==> src/rtl/pid_pkg.sv <==
`default_nettype none
// ============================================================================
// pid_pkg -- shared widths, PWM state type and magnitude helper
// Rev 1.0
// ============================================================================
package pid_pkg;

    localparam int DUTY_W = 5;
    localparam int U_W    = 6;

    typedef enum logic [1:0] {
        IDLE = 2'd0,
        RUN  = 2'd1,
        DEAD = 2'd2
    } pwm_state_t;

    // |u| for a two's complement word; the single value with no positive
    // counterpart (-32) saturates to the largest duty.
    function automatic logic [DUTY_W-1:0] sat_mag(input logic [U_W-1:0] u);
        logic [U_W-1:0] neg;
        neg = ~u + U_W'(1);
        if (!u[U_W-1]) begin
            return u[DUTY_W-1:0];
        end else if (neg[U_W-1]) begin
            return '1;
        end else begin
            return neg[DUTY_W-1:0];
        end
    endfunction

endpackage
`default_nettype wire

==> src/rtl/pid_pwm_driver_if.sv <==
`default_nettype none
// ============================================================================
// pid_pwm_driver_if -- control word input and sign/magnitude PWM outputs
// Rev 1.0
// ============================================================================
interface pid_pwm_driver_if;
    import pid_pkg::*;

    logic              ena;
    logic [U_W-1:0]    u;
    logic              u_valid;
    logic              pwm;
    logic              dir;
    logic [DUTY_W-1:0] duty;
    logic              period_start;

    modport master (
        output ena, u, u_valid,
        input  pwm, dir, duty, period_start
    );

    modport slave (
        input  ena, u, u_valid,
        output pwm, dir, duty, period_start
    );

endinterface
`default_nettype wire

==> src/rtl/tick_gen.sv <==
`default_nettype none
// ============================================================================
// tick_gen -- free-running prescaler, one tick every PRESCALE clocks
// Rev 1.0
// ============================================================================
module tick_gen #(
    parameter int PRESCALE = 1
) (
    input  wire logic clk,
    input  wire logic rst,
    input  wire logic clr_i,
    output logic      tick_o
);

    localparam int              PRE_W     = (PRESCALE > 1) ? $clog2(PRESCALE) : 1;
    localparam logic [PRE_W-1:0] c_PRE_MAX = PRE_W'(PRESCALE - 1);

    logic [PRE_W-1:0] pre_q;
    logic [PRE_W-1:0] pre_d;

    always_comb begin
        pre_d = pre_q;
        if (clr_i || (pre_q == c_PRE_MAX)) begin
            pre_d = '0;
        end else begin
            pre_d = pre_q + PRE_W'(1);
        end
    end

    assign tick_o = !clr_i && (pre_q == c_PRE_MAX);

    always_ff @(posedge clk or posedge rst) begin
        if (rst) begin
            pre_q <= '0;
        end else begin
            pre_q <= pre_d;
        end
    end

endmodule
`default_nettype wire

==> src/rtl/pid_pwm_driver.sv <==
`default_nettype none
// ============================================================================
// pid_pwm_driver -- double-buffered sign/magnitude PWM with reversal dead time
// Rev 1.0
// ============================================================================
module pid_pwm_driver
    import pid_pkg::*;
#(
    parameter int PRESCALE = 1,
    parameter int DEAD_T   = 2,
    parameter int DEADBAND = 1
) (
    input  wire logic         clk,
    input  wire logic         rst,
    pid_pwm_driver_if.slave   bus
);

    localparam logic [DUTY_W-1:0] c_DEADBAND  = DUTY_W'(DEADBAND);
    localparam logic [DUTY_W-1:0] c_DEAD_LAST = DUTY_W'(DEAD_T - 1);

    pwm_state_t        state_q,    state_d;
    logic [DUTY_W-1:0] cnt_q,      cnt_d;
    logic [DUTY_W-1:0] duty_q,     duty_d;
    logic              dir_q,      dir_d;
    logic [U_W-1:0]    pend_q,     pend_d;
    logic [DUTY_W-1:0] lat_mag_q,  lat_mag_d;
    logic              lat_sign_q, lat_sign_d;
    logic              ps_q,       ps_d;

    logic              w_tick;
    logic              w_pre_clr;
    logic              w_load;
    logic [DUTY_W-1:0] w_mag_raw;
    logic [DUTY_W-1:0] w_mag;
    logic              w_sign;

    assign w_pre_clr = (state_q == IDLE) || !bus.ena;

    tick_gen #(
        .PRESCALE (PRESCALE)
    ) u_tick_gen (
        .clk    (clk),
        .rst    (rst),
        .clr_i  (w_pre_clr),
        .tick_o (w_tick)
    );

    assign w_mag_raw = sat_mag(pend_q);
    assign w_mag     = (w_mag_raw <= c_DEADBAND) ? '0 : w_mag_raw;
    assign w_sign    = pend_q[U_W-1];

    always_comb begin
        state_d    = state_q;
        cnt_d      = cnt_q;
        duty_d     = duty_q;
        dir_d      = dir_q;
        pend_d     = pend_q;
        lat_mag_d  = lat_mag_q;
        lat_sign_d = lat_sign_q;
        ps_d       = 1'b0;
        w_load     = 1'b0;

        if (bus.ena && bus.u_valid) begin
            pend_d = bus.u;
        end

        if (!bus.ena) begin
            state_d = IDLE;
            cnt_d   = '0;
        end else begin
            unique case (state_q)
                IDLE: begin
                    w_load = 1'b1;
                end
                RUN: begin
                    if (w_tick) begin
                        if (cnt_q == '1) begin
                            w_load = 1'b1;
                        end else begin
                            cnt_d = cnt_q + DUTY_W'(1);
                        end
                    end
                end
                DEAD: begin
                    if (w_tick) begin
                        if (cnt_q == c_DEAD_LAST) begin
                            state_d = RUN;
                            cnt_d   = '0;
                            duty_d  = lat_mag_q;
                            dir_d   = lat_sign_q;
                            ps_d    = 1'b1;
                        end else begin
                            cnt_d = cnt_q + DUTY_W'(1);
                        end
                    end
                end
                default: begin
                    state_d = IDLE;
                    cnt_d   = '0;
                end
            endcase
        end

        // Boundary load: a nonzero opposite-sign request must pass through DEAD
        // so both bridge legs are off before the direction flips.
        if (w_load) begin
            cnt_d = '0;
            if ((w_mag != '0) && (w_sign != dir_q)) begin
                state_d    = DEAD;
                duty_d     = '0;
                lat_mag_d  = w_mag;
                lat_sign_d = w_sign;
            end else begin
                state_d = RUN;
                duty_d  = w_mag;
                ps_d    = 1'b1;
                if (w_mag != '0) begin
                    dir_d = w_sign;
                end
            end
        end
    end

    always_ff @(posedge clk or posedge rst) begin
        if (rst) begin
            state_q    <= IDLE;
            cnt_q      <= '0;
            duty_q     <= '0;
            dir_q      <= 1'b0;
            pend_q     <= '0;
            lat_mag_q  <= '0;
            lat_sign_q <= 1'b0;
            ps_q       <= 1'b0;
        end else begin
            state_q    <= state_d;
            cnt_q      <= cnt_d;
            duty_q     <= duty_d;
            dir_q      <= dir_d;
            pend_q     <= pend_d;
            lat_mag_q  <= lat_mag_d;
            lat_sign_q <= lat_sign_d;
            ps_q       <= ps_d;
        end
    end

    assign bus.pwm          = (state_q == RUN) && (cnt_q < duty_q);
    assign bus.dir          = dir_q;
    assign bus.duty         = duty_q;
    assign bus.period_start = ps_q;

endmodule
`default_nettype wire

==> src/flat_wrapper.sv <==
// flat-port wrapper written by rule: the top's interface ports become plain ports
module pid_pwm_driver_flat import pid_pkg::*;
#(
    parameter int PRESCALE = 1,
    parameter int DEAD_T   = 2,
    parameter int DEADBAND = 1
)
  (clk, rst, bus_ena, bus_u, bus_u_valid, bus_pwm, bus_dir, bus_duty, bus_period_start);
  pid_pwm_driver_if bus_i ();
  input  wire logic clk;
  input  wire logic rst;
  input wire logic [$bits(bus_i.ena)-1:0] bus_ena;
  input wire logic [$bits(bus_i.u)-1:0] bus_u;
  input wire logic [$bits(bus_i.u_valid)-1:0] bus_u_valid;
  output wire logic [$bits(bus_i.pwm)-1:0] bus_pwm;
  output wire logic [$bits(bus_i.dir)-1:0] bus_dir;
  output wire logic [$bits(bus_i.duty)-1:0] bus_duty;
  output wire logic [$bits(bus_i.period_start)-1:0] bus_period_start;
  assign bus_i.ena = bus_ena;
  assign bus_i.u = bus_u;
  assign bus_i.u_valid = bus_u_valid;
  assign bus_pwm = bus_i.pwm;
  assign bus_dir = bus_i.dir;
  assign bus_duty = bus_i.duty;
  assign bus_period_start = bus_i.period_start;
  pid_pwm_driver #(.PRESCALE(PRESCALE), .DEAD_T(DEAD_T), .DEADBAND(DEADBAND)) u_core (.clk(clk), .rst(rst), .bus(bus_i));
endmodule
==> config.mk <==
export PLATFORM = asap7
export DESIGN_NAME = pid_pwm_driver_flat
export DESIGN_NICKNAME = d
export VERILOG_FILES = /design/src/rtl/pid_pkg.sv /design/src/rtl/pid_pwm_driver_if.sv /design/src/rtl/tick_gen.sv /design/src/rtl/pid_pwm_driver.sv /design/src/flat_wrapper.sv
export SDC_FILE = /design/constraint.sdc
export NUM_CORES = 1
export LEC_CHECK = 0
export BUFFER_PORTS_ARGS = -buffer_cell BUFx2_ASAP7_75t_R
export CORE_MARGIN = 1
export CORE_UTILIZATION = 63
export CORNER = BC
export DETAILED_ROUTE_END_ITERATION = 12
export GPL_ROUTABILITY_DRIVEN = 0
export PLACE_DENSITY = 0.94
export SLEW_MARGIN = 20
export SYNTH_ARGS = -nofsm -noshare
export SYNTH_HDL_FRONTEND = slang
export SYNTH_SLANG_ARGS = --single-unit
==> constraint.sdc <==
# times in ps, capacitances in fF
create_clock -name clk -period 270 [get_ports clk]
set_input_delay 0 -clock clk [delete_from_list [all_inputs] [get_ports clk]]
set_output_delay 0 -clock clk [all_outputs]
set_load 2 [all_outputs]
## Word level (Yosys, flattened, before mapping)

Index checks and enable logic that the tools add are counted.

| storage, ports and cells | value |
|---|---|
| register bits | 27 |
| bits of input ports | 10 |
| output and inout bits | 8 |

| cells by class | value |
|---|---|
| add/subtract/negate cells | 3 |
| order comparisons | 2 |
| equal/unequal tests | 11 |
| muxes and demuxes | 40 |
| bitwise logic cells | 2 |
| reductions and logical operators | 19 |

Operators with widths:

| kind | count |
|---|---|
| $mux 5 | 15 |
| $mux 1 | 17 |
| $pmux 5 s3 | 1 |
| $ne 4x3->1 const B | 3 |
| $mux 2 | 5 |
| $reduce_and 4->1 | 2 |
| $reduce_bool 2->1 | 4 |
| $add 6x1->6 const B | 1 |
| $ne 3x2->1 const B | 2 |
| $not 6->6 | 1 |
| $add 5x1->5 const B | 1 |
| $eq 5x1->1 const B | 1 |
| $eq 5x5->1 const B | 1 |
| $le 5x1->1 const B | 1 |
| $lt 5x5->1 | 1 |
| $reduce_bool 5->1 | 1 |
| $logic_and 1x1->1 | 4 |
| $ne 4x2->1 const B | 1 |
| $pmux 2 s2 | 1 |
| $reduce_and 3->1 | 1 |
| $eq 2x1->1 const B | 1 |
| $eq 2x2->1 const B | 1 |
| $logic_not 1->1 | 2 |
| $logic_not 2->1 | 1 |
| 7 further kinds | 8 |

## Longest topological paths before layout

Gate-level depths: netlist of run 1.

| depth | value |
|---|---|
| depth in word-level cells | 10 |
| mapped depth | 7 |

## By module

From an unflattened synthesis of run 1, not the netlist that was laid out.

| second synthesis, totals | value |
|---|---|
| cells, all modules | 177 |
| area, all modules | 25.092 um^2 |

Modules (own cells, without submodules):

| module | times used | cells an instance | area each (um^2) | seq. area each (um^2) |
|---|---|---|---|---|
| pid_pwm_driver | 1 | 176 | 25.019 | 9.856 |
| tick_gen | 1 | 1 | 0.073 | 0.000 |

## Worst setup path after synthesis of run 1

Ideal clock, no wire load.

| timing | value |
|---|---|
| path kind | reg-to-reg |
| start | reg u_core.pend_q[3] |
| end | reg u_core.lat_sign_q |
| library setup time | 14.6 ps |
| data arrival time | 175.3 ps |
| data required time | 255.4 ps |
| slack | 80.1 ps |
| cell stages (with the launch flop) | 7 |
| period minus slack after synthesis | 189.9 ps |
| cells stage by stage | DFFASRHQNx1 > AND4x2 > AOI221x1 > AND2x4 > BUFx12f > NAND2x1 > OA21x2 |

| between the ends | value |
|---|---|
| cells in the longest elaborated chain, start to end | 9 |

RTL lines:

| element | RTL line | source |
|---|---|---|
| start, declared | pid_pwm_driver.sv:25 | `logic [U_W-1:0] pend_q, pend_d;` |
| start signal, assigned | pid_pwm_driver.sv:139 | `pend_q <= pend_d;` |
| $not 6->6 | pid_pkg.sv:21 | `neg = ~u + U_W'(1);` |
| $add 6x1->6 | pid_pkg.sv:21 |  |
| $mux 5 | pid_pkg.sv:24 | `end else if (neg[U_W-1]) begin` |
| $mux 5 (*) | pid_pkg.sv:22 | `if (!u[U_W-1]) begin` |
| $le 5x1->1 | pid_pwm_driver.sv:49 | `assign w_mag = (w_mag_raw <= c_DEADBAND) ? '0 : w_mag_raw;` |
| $mux 5 (*) | pid_pwm_driver.sv:49 |  |
| $reduce_bool 5->1 (*) | pid_pwm_driver.sv:108 | `if ((w_mag != '0) && (w_sign != dir_q)) begin` |
| $logic_and 1x1->1 (*) | pid_pwm_driver.sv:108 |  |
| $reduce_and 2->1 (no source line) (*) | - |  |
| end signal, assigned | pid_pwm_driver.sv:141 | `lat_sign_q <= lat_sign_d;` |
| end, declared | pid_pwm_driver.sv:27 | `logic lat_sign_q, lat_sign_d;` |

Every way passes the cells marked *; elsewhere a longest branch is shown, timed or not.
A chain may end at the register's enable or synchronous reset.

## Worst setup path after layout of run 1

| timing | value |
|---|---|
| start | reg u_core.pend_q[1] |
| end | reg u_core.lat_sign_q |

The elaborated chain is that of the path after synthesis.

==> results of run 1 <==
[critical path: stages, from the launching register on]
cell and delay (ps):
DFFASRHQNx1 68, AND4x2 41, AOI221x1 29, AND2x4 30, NAND2x1 10, OA21x2 16
[worst max path at each step]
stage / startpoint / endpoint
floorplan: u_core.pend_q[3] / u_core.lat_sign_q
global placement: u_core.pend_q[1] / u_core.lat_sign_q
detailed placement: u_core.pend_q[1] / u_core.lat_sign_q
CTS: u_core.pend_q[1] / u_core.lat_sign_q
global route: u_core.pend_q[1] / u_core.lat_sign_q
finish: u_core.pend_q[1] / u_core.lat_sign_q
[flip-flops by register name, summed over array words and instances (netlist names)]
| signal | flops |
|---|---|
| u_core.pend_q | 6 |
| u_core.bus.duty | 5 |
| u_core.cnt_q | 5 |
| u_core.lat_mag_q | 5 |
| u_core.state_q | 2 |
| u_core.bus.dir | 1 |
| u_core.bus.period_start | 1 |
| u_core.lat_sign_q | 1 |
[per-layer routing]
| layer | vias up | share of wire | track usage |
|---|---|---|---|
| M4 | 12 | 0.078 | 0.01888 |
| M5 | 0 | 0.017 | 0.01983 |
| M2 | 951 | 0.33 | 0.1783 |
| M6 | 0 | 0 | 0 |
| M1 | 646 | - | - |
| M7 | - | 0 | 0 |
| M3 | 97 | 0.57 | 0.1991 |
[layout make-up]
type	count	area, um^2
Tie cell	26	1.137
Clock buffer	4	0.3937
Tap cell	44	1.283
Timing Repair Buffer	39	2.858
Fill cell	166	7.873
Sequential cell	26	9.856
Multi-Input combinational cell	110	11.46
Inverter	17	0.7436
[power groups by stage]
| stage | combinational (mW) | sequential [mW] | clock [mW] |
|---|---|---|---|
| final | 0.330 | 0.239 | 0.0752 |
| after floorplan | 0.302 | 0.228 | 0 |
| after global routing | 0.345 | 0.243 | 0.0780 |
| after CTS | 0.329 | 0.239 | 0.0754 |
| after global placement | 0.313 | 0.242 | 0 |
| after detailed placement | 0.319 | 0.243 | 0 |
[stage by stage]
stage / util / power (mW) / setup slack (ps) / instances / hold slack (ps)
after floorplan: - / 0.5298 / 80.07 / 188 / 2.917
after CTS: 0.7789 / 0.6433 / 67.45 / 266 / 1.013
after global routing: 0.7789 / 0.6658 / 60.02 / 266 / 0.7060
after global placement: 0.7248 / 0.5549 / 74.24 / 241 / 16.41
after detailed placement: 0.7248 / 0.5619 / 70.11 / 241 / 16.50
final: 0.7789 / 0.6434 / 64.62 / 266 / 0.5881
[layout by cell type, fill, tap and decap left out, types with 2 or more instances in the layout]
cell type | synthesis | layout
INVx1 | 17 | 17
XOR2x2 | 2 | 2
NOR2x1 | 6 | 6
BUFx2 | 4 | 41
OAI21x1 | 4 | 4
OA21x2 | 12 | 12
AOI21x1 | 3 | 3
AND3x1 | 11 | 11
OR2x2 | 3 | 3
AO21x1 | 18 | 18
AND2x2 | 6 | 6
AND4x1 | 2 | 2
OR3x1 | 3 | 3
TIEHIx1 | 1 | 26
NOR3x1 | 3 | 3
AO21x2 | 3 | 3
AO32x1 | 3 | 3
NAND2x1 | 18 | 18
DFFASRHQNx1 | 26 | 26
[cell families (layout without fill, tap and decap cells)]
kind of cell    Yosys count  in the layout  synth area share
simple gates             57             57            0.2421
compound gates           49             49            0.2270
flops                    26             26            0.4262
buf+inv                  26             60           0.07629
xor+xnor                  3              3           0.02081
fa+ha+maj                 1              1          0.005675
other cells               1             26          0.001892
==> flow_summary.toml, run 1 <==
[outcome]
status = "finished, final reports clean"

[global_route]
grt_pass1_vias = 1628
grt_max_degree = 27
grt-ovfl-total = 0
grt_pass1_wl_um = 739
track_usage = 0.08630

[floorplanning]
chipWidth_um = 8.058
initial_core_util = 0.6495
dieArea_um2 = 64.93
num_rows = 22
ios = 18
coreArea_um2 = 35.60
die_h_um = 8.058

[synthesis]
synth-seq-cells = 26
synth_cells = 163
ys_types = 35
synth_commonest_cells = "DFFASRHQNx1 (26), AO21x1 (18), NAND2x1 (18), INVx1 (17), OA21x2 (12)"
synth-async-reset-ratio = 1.000
syn_area_per_cell_um2 = 0.1419
yosysSeqAreaShare = 0.4262
ys.flop_type = "DFFASRHQNx1"
synth_area_leader_cell = "DFFASRHQNx1"
yosys_warnings = 1
synth_most_common_cell = "DFFASRHQNx1"
ys_top_cells_by_area = "DFFASRHQNx1 (43%), AO21x1 (6.8%), NAND2x1 (6.8%)"
syn_area_um2 = 23.12
synth_top_cell_area_share = 0.4262

[clock_tree]
htreeDepth = 1
postCtsResizedCells = 0
cts_buffers = 3
cts.path.max_buffers = 2
cts_root_buf = "BUFx2"
ctsHoldBuffers = 21
clkTransAtPathRegs_ps = 33
clk_latency_ps = 38
cts_setup_buffers = 0
clkSinkCount = 26
cts_tree = "built"

[routing]
drt-vias-per-instance = 6.414
drt_first_iter_violations = 35
wl_m2_um = 141
antenna_left = 0
finalWirelength_um = 421
wl_per_cell_um = 1.583
route.detailed.drc = 0
routed-wl-m3_um = 238
routed-wl-m4_um = 33
vias = 1706
drtPass1Iterations = 3

[finish]
finalNetCount = 233
insertedDiodeCount = 0
fin_area_um2 = 27.73
area_growth_pct = 19.92
layout-drive-gt1-share = 0.3468

[sta]
setup_viol = 0
min_period_ps = 205.4
max_freq_mhz = 4869
rsz0062_at_grt = "no"
final_max_slew_viol_count = 0
worst_pin_slew_ps = 159.6
setup_tns_ps = 0
fin_worst_skew_ps = 4.511
slew_headroom = 0.5012
period_share = 0.7607
hold_violations = 0

[pwr]
power.share.switching = 0.3957
p_leak_nw = 13.18
powerDensity_nw_per_um2 = 23200
clkPwrFrac = 0.117
p_comb_frac = 0.512
cellInternalPower_uw = 388.8
p_sw_uw = 254.6
pwr-share-seq = 0.371
ir_drop_v = 0.005815

[setup_path]
arrival_ps = 234
critPathMaxFanout = 11
worstSetupPathType = "flop to flop"
reg2reg_slack_ps = 65
worst-r2r-cell-count = 5
required_ps = 299
end_kind = "flop"
critPathLaunchType = "flop"
regToRegStartpoint = "u_core.pend_q[1]"
reg2reg_to = "u_core.lat_sign_q"

[placed_design]
place_area_um2 = 25.81
numPortBuffers = 17
dp_hpwl_um = 305.6

[worst_hold_path]
whs_path_depth = 3
hold_start = "bus_ena"
min_delay_worst_endpoint = "u_core.cnt_q[0]"
holdCritPathClass = "input pin to flop"

[flow_run]
max_cap_viol_count = 0
(Power assumes the default switching activity.)
==> inputs of run 2 (changes only) <==
--- a/config.mk
+++ b/config.mk
@@ -5,13 +5,14 @@
 export SDC_FILE = /design/constraint.sdc
 export NUM_CORES = 1
 export LEC_CHECK = 0
+export ABC_AREA = 1
 export BUFFER_PORTS_ARGS = -buffer_cell BUFx2_ASAP7_75t_R
 export CORE_MARGIN = 1
-export CORE_UTILIZATION = 63
+export CORE_UTILIZATION = 53
 export CORNER = BC
 export DETAILED_ROUTE_END_ITERATION = 12
 export GPL_ROUTABILITY_DRIVEN = 0
-export PLACE_DENSITY = 0.94
+export PLACE_DENSITY = 0.85
 export SLEW_MARGIN = 20
 export SYNTH_ARGS = -nofsm -noshare
 export SYNTH_HDL_FRONTEND = slang
==> constraint.sdc (replaced) <==
# times in ps, capacitances in fF
create_clock -name clk -period 176 [get_ports clk]
set_input_delay 0 -clock clk [delete_from_list [all_inputs] [get_ports clk]]
set_output_delay 0 -clock clk [all_outputs]
set_load 2 [all_outputs]
==> flow_summary.toml, run 2 <==
[clock_tree]
htreeDepth = 1
clkSinkCount = 26
cts.path.max_buffers = 2
cts_tree = "built"
cts_root_buf = "BUFx2"
clkTransAtPathRegs_ps = 35
cts_buffers = 3
clk_latency_ps = 39

[pwr]
p_comb_frac = 0.606
finalPower_mw = 1.144
ir_drop_v = 0.007653
powerDensity_nw_per_um2 = 33480
p_leak_nw = 18.13
clkPwrFrac = 0.087
p_sw_uw = 505.7
pwr-share-seq = 0.307
power.share.switching = 0.4420
cellInternalPower_uw = 638.3

[routing]
antenna_left = 0
drt-vias-per-instance = 5.663
vias = 1880
routed-wl-m4_um = 39
wl_m2_um = 158
finalWirelength_um = 480
routed.top_layer = "M5"
route.detailed.drc = 0
drtPass1Iterations = 2
routed-wl-m3_um = 273
drt_first_iter_violations = 25
wl_per_cell_um = 1.446

[global_route]
grt_pass1_wl_um = 808
grt-ovfl-total = 0
track_usage = 0.08096
grt_max_degree = 27
grt_pass1_vias = 1859

[finish]
largest_reg_flops = 6
fin_area_um2 = 34.18
area_growth_pct = 39.69
regArea_um2 = 9.856
layout-drive-gt1-share = 0.4014
final_common_cell = "BUFx2"
finalNetCount = 295
insertedDiodeCount = 0
n_fill_cell = 214
final_cell_mix = "BUFx2 (42), BUFx3 (33), INVx1 (26), DFFASRHQNx1 (26), TIEHIx1 (26)"
max_flop_register = "u_core.pend_q"
multi_input_area_um2 = 13.27
utilization = 0.7813

[synthesis]
ys_types = 27
ys.flop_type = "DFFASRHQNx1"
synth_top_cell_area_share = 0.4029
syn_area_um2 = 24.47
ys_top_cells_by_area = "DFFASRHQNx1 (40%), NAND2x1 (7.9%), OAI21x1 (7.6%)"
synth_most_common_cell = "INVx1"
syn_area_per_cell_um2 = 0.1359
synth_area_leader_cell = "DFFASRHQNx1"
synth_cells = 180
yosys_warnings = 1
synth-async-reset-ratio = 1.000
yosysSeqAreaShare = 0.4029
synth-seq-cells = 26
synth_commonest_cells = "INVx1 (27), DFFASRHQNx1 (26), NAND2x1 (22), NOR2x1 (18), OAI21x1 (16)"

[setup_path]
arrival_ps = 224
critPathLaunchType = "flop"
critPathMaxFanout = 6
worst-r2r-cell-count = 10
worstSetupPathType = "flop to flop"
end_kind = "flop"
required_ps = 201

[sta]
setup_tns_ps = -227.5
worst_pin_slew_ps = 62.56
setup_viol = 15
max_freq_mhz = 5030
period_share = 1.129
rsz0062_at_grt = "yes"
slew_headroom = 0.8045
fin_ws_ps = -22.79
fin_worst_skew_ps = 4.330
min_period_ps = 198.8
final_max_slew_viol_count = 0
hold_violations = 0

[placed_design]
post-place-ws_ps = -17.29
dp_hpwl_um = 333.5
numPortBuffers = 17
place_area_um2 = 30.31

[floorplanning]
chipWidth_um = 8.794
ios = 18
die_h_um = 8.794
num_rows = 24
coreArea_um2 = 43.74
initial_core_util = 0.5593
dieArea_um2 = 77.33

[outcome]
status = "complete, but fails checks"
violations = "negative setup slack"

[flow_run]
max_cap_viol_count = 0

[worst_hold_path]
holdCritPathClass = "input pin to asynchronous set/reset pin"
==> run 2: worst max-delay path, cell delays in order, from the launching register on <==
cell         delay [ps]
DFFASRHQNx1          51
BUFx6f               19
INVx5                 6
NAND2x2              11
INVx2                10
AOI21x1              14
NAND3x1              10
OAI21x1              21
BUFx3                22
NAND3x1               9
AOI21x1               9
==> run 2: timing repair <==
item / 4_1_cts / 5_1_grt
hold buffers: 22 / 0
endpoints found under the setup margin: 15 / 16
resized for setup: 6 / 6
gates cloned: 1 / 1
hold endpoints to repair: 35 / 0
pin swaps: 11 / 3
setup buffers: 8 / 6
==> run 2: layout make-up <==
| type | count | area share |
|---|---|---|
| tie | 26 | 0.03328 |
| inverter | 29 | 0.03968 |
| sequential | 26 | 0.2884 |
| clock inverter | 1 | 0.002133 |
| clock buffer | 3 | 0.006399 |
| timing repair buffer | 80 | 0.2009 |
| tap | 48 | 0.04096 |
| multi-input combinational | 119 | 0.3882 |
==> run 2: path summary, 6_finish.rpt <==
path	start	slack (ps)	end
setup / recovery	u_core.pend_q[5]	-23	u_core.bus.duty[0]
setup reg to reg	u_core.pend_q[5]	-23	u_core.bus.duty[0]
max in group asynchronous	rst	152	u_core.bus.duty[2]
min in group clk	bus_u[1]	6	u_core.pend_q[1]
hold / removal	rst	0.03	u_core.pend_q[0]
hold reg to reg	u_core.lat_mag_q[0]	39	u_core.lat_mag_q[0]
==> run 2: through the flow <==
stage,std cells,hold WS (ps)
6_report,332,0.02900
3_5_place_dp,292,14.93
2_1_floorplan,205,2.917
3_3_place_gp,292,14.64
4_1_cts,326,1.963
5_1_grt,332,1.985
==> run 2: power by group through the flow <==
stage	logic [mW]	registers, mW	clock network [mW]
2_1_floorplan	0.457	0.354	0
3_3_place_gp	0.573	0.354	0
3_5_place_dp	0.583	0.356	0
4_1_cts	0.647	0.350	0.0991
5_1_grt	0.723	0.355	0.104
6_report	0.694	0.351	0.0997
==> run 2: logic make-up (layout without fill, tap and decap cells) <==
kind of cell           after synthesis  count (layout)  synth area share
XOR/XNOR                             5               5           0.03278
buffers and inverters               35             113           0.08343
other                                1              26          0.001788
AO/OA/AOI/OAI                       48              48            0.2128
AND/OR/NAND/NOR                     65              66            0.2664
flip-flops                          26              26            0.4029
==> run 2: layer usage <==
metal | global-route usage | up-vias
M1 | - | 754
M2 | 0.1618 | 1027
M3 | 0.1859 | 90
M4 | 0.02038 | 9
M5 | 0.02076 | 0
M6 | 0 | 0
M7 | 0 | -
==> inputs of run 3 (changes only) <==
==> constraint.sdc (replaced) <==
# times in ps, capacitances in fF
create_clock -name clk -period 170 [get_ports clk]
set_input_delay 0 -clock clk [delete_from_list [all_inputs] [get_ports clk]]
set_output_delay 0 -clock clk [all_outputs]
set_load 2 [all_outputs]
==> flow_summary.toml, run 3 (synthesized netlist as in run 2, its figures left out) <==
[clock_tree]
cts_buffers = 3
clkTransAtPathRegs_ps = 30
clk_latency_ps = 37
clkSinkCount = 26
htreeDepth = 1
cts.path.max_buffers = 2
cts_tree = "built"
cts_root_buf = "BUFx2"

[routing]
antenna_left = 0
drt_first_iter_violations = 21
route.detailed.drc = 0
finalWirelength_um = 447
vias = 1845
drtPass1Iterations = 3
wl_per_cell_um = 1.367
drt-vias-per-instance = 5.642

[global_route]
grt_max_degree = 27
grt-ovfl-total = 0
grt_pass1_wl_um = 756
track_usage = 0.07638
grt_pass1_vias = 1783

[pwr]
pwr-share-seq = 0.321
p_comb_frac = 0.601
clkPwrFrac = 0.079
powerDensity_nw_per_um2 = 33700
cellInternalPower_uw = 639.0
ir_drop_v = 0.008379
p_leak_nw = 17.85
finalPower_mw = 1.136
power.share.switching = 0.4373
p_sw_uw = 496.5

[finish]
largest_reg_flops = 6
finalNetCount = 291
area_growth_pct = 37.72
n_fill_cell = 195
max_flop_register = "u_core.pend_q"
layout-drive-gt1-share = 0.3943
final_common_cell = "BUFx2"
insertedDiodeCount = 0
final_cell_mix = "BUFx2 (41), BUFx3 (30), DFFASRHQNx1 (26), TIEHIx1 (26), INVx1 (24)"

[setup_path]
required_ps = 194
crit_buf_inv = 4
path_cells = "BUFx6f, INVx5, NAND2x2, INVx2, AOI21x1, NAND3x1, OAI21x1, BUFx3, NAND3x1, AOI21x1"
arrival_ps = 218
end_kind = "flop"
crit_slowest_cell = "DFFASRHQNx1"
crit_family = "buffers and inverters"
critPathMaxFanout = 6
worstSetupPathType = "flop to flop"
cpPeakStageDelay_ps = 50
critPathLaunchType = "flop"

[placed_design]
dp_hpwl_um = 327.9
post-place-ws_ps = -20.68
numPortBuffers = 17

[floorplanning]
initial_core_util = 0.5593
die_h_um = 8.794
chipWidth_um = 8.794
coreArea_um2 = 43.74
dieArea_um2 = 77.33
num_rows = 24
ios = 18

[sta]
worst_pin_slew_ps = 62.40
fin_ws_ps = -24.06
min_period_ps = 194.1
fin_worst_skew_ps = 3.717
setup_viol = 15
hold_ws_ps = 3.982
rsz0062_at_grt = "yes"
max_freq_mhz = 5153
hold_violations = 0
period_share = 1.142
setup_tns_ps = -264.5
slew_headroom = 0.8050
final_max_slew_viol_count = 0

[outcome]
status = "complete, but fails checks"
violations = "negative setup slack"

[flow_run]
max_cap_viol_count = 0

[worst_hold_path]
holdCritPathClass = "input pin to asynchronous set/reset pin"
==> run 3: cell types whose count changed in the layout (fill, tap and decap cells not counted), sizes merged <==
cell,before,now
INV,30,29
BUF,83,79
==> run 3: worst paths after layout <==
check / startpoint / end / slack [ps] / depth (start not counted)
hold reg to reg: u_core.lat_mag_q[0] / u_core.lat_mag_q[0] / 38 / 1
min in group clk: bus_u[4] / u_core.pend_q[4] / 9 / 5
setup reg to reg: u_core.pend_q[5] / u_core.bus.duty[0] / -24 / 10
hold / removal: rst / u_core.pend_q[2] / 4 / 5
max in group asynchronous: rst / u_core.bus.duty[3] / 146 / 5
setup / recovery: u_core.pend_q[5] / u_core.bus.duty[0] / -24 / 10
==> run 3: metal layers <==
metal | up-vias | track usage | wire length, um
M1 | 746 | - | -
M2 | 990 | 0.1490 | 147
M3 | 97 | 0.1785 | 253
M4 | 12 | 0.02145 | 37
M5 | 0 | 0.01740 | 8
M6 | 0 | 0 | 0
M7 | - | 0 | 0
==> run 3: power groups by stage <==
stage                     Sequential (mW)  Combinational (mW)  Clock (mW)
after floorplan                     0.366               0.473           0
after global placement              0.367               0.597           0
after detailed placement            0.369               0.605           0
after CTS                           0.362               0.668      0.0906
after global routing                0.368               0.712      0.0957
final                               0.364               0.682      0.0894
==> run 3: area by class of cell <==
| cell class | count | area [um^2] | share of cell area |
|---|---|---|---|
| tie cells | 26 | 1.137 | 0.03375 |
| clock buffers | 3 | 0.2187 | 0.006491 |
| inverters | 29 | 1.385 | 0.04111 |
| well taps | 48 | 1.400 | 0.04154 |
| repair buffers | 76 | 6.561 | 0.1947 |
| multi-input cells | 119 | 13.14 | 0.3899 |
| flip-flops and latches | 26 | 9.856 | 0.2925 |
==> run 3: worst register-to-register path, stage by stage, from the launching register on <==
cell,delay (ps)
DFFASRHQNx1,50
BUFx6f,19
INVx5,7
NAND2x2,12
INVx2,10
AOI21x1,14
NAND3x1,10
OAI21x1,21
BUFx3,22
NAND3x1,9
AOI21x1,9
==> run 3: timing repair <==
action	CTS	global route
endpoints found under the hold margin	35	0
cloned	1	0
setup buffers	5	3
hold buffers	22	0
gates resized for setup	9	4
endpoints found under the setup margin	16	16
pin swaps	10	5
==> run 3: metrics by stage <==
stage / cell area [um^2] / util / instances
floorplan: 25.73 / - / 205
global placement: 30.40 / 0.6950 / 293
detailed placement: 30.40 / 0.6950 / 293
CTS: 33.13 / 0.7573 / 324
global route: 33.69 / 0.7703 / 327
finish: 33.69 / 0.7703 / 327
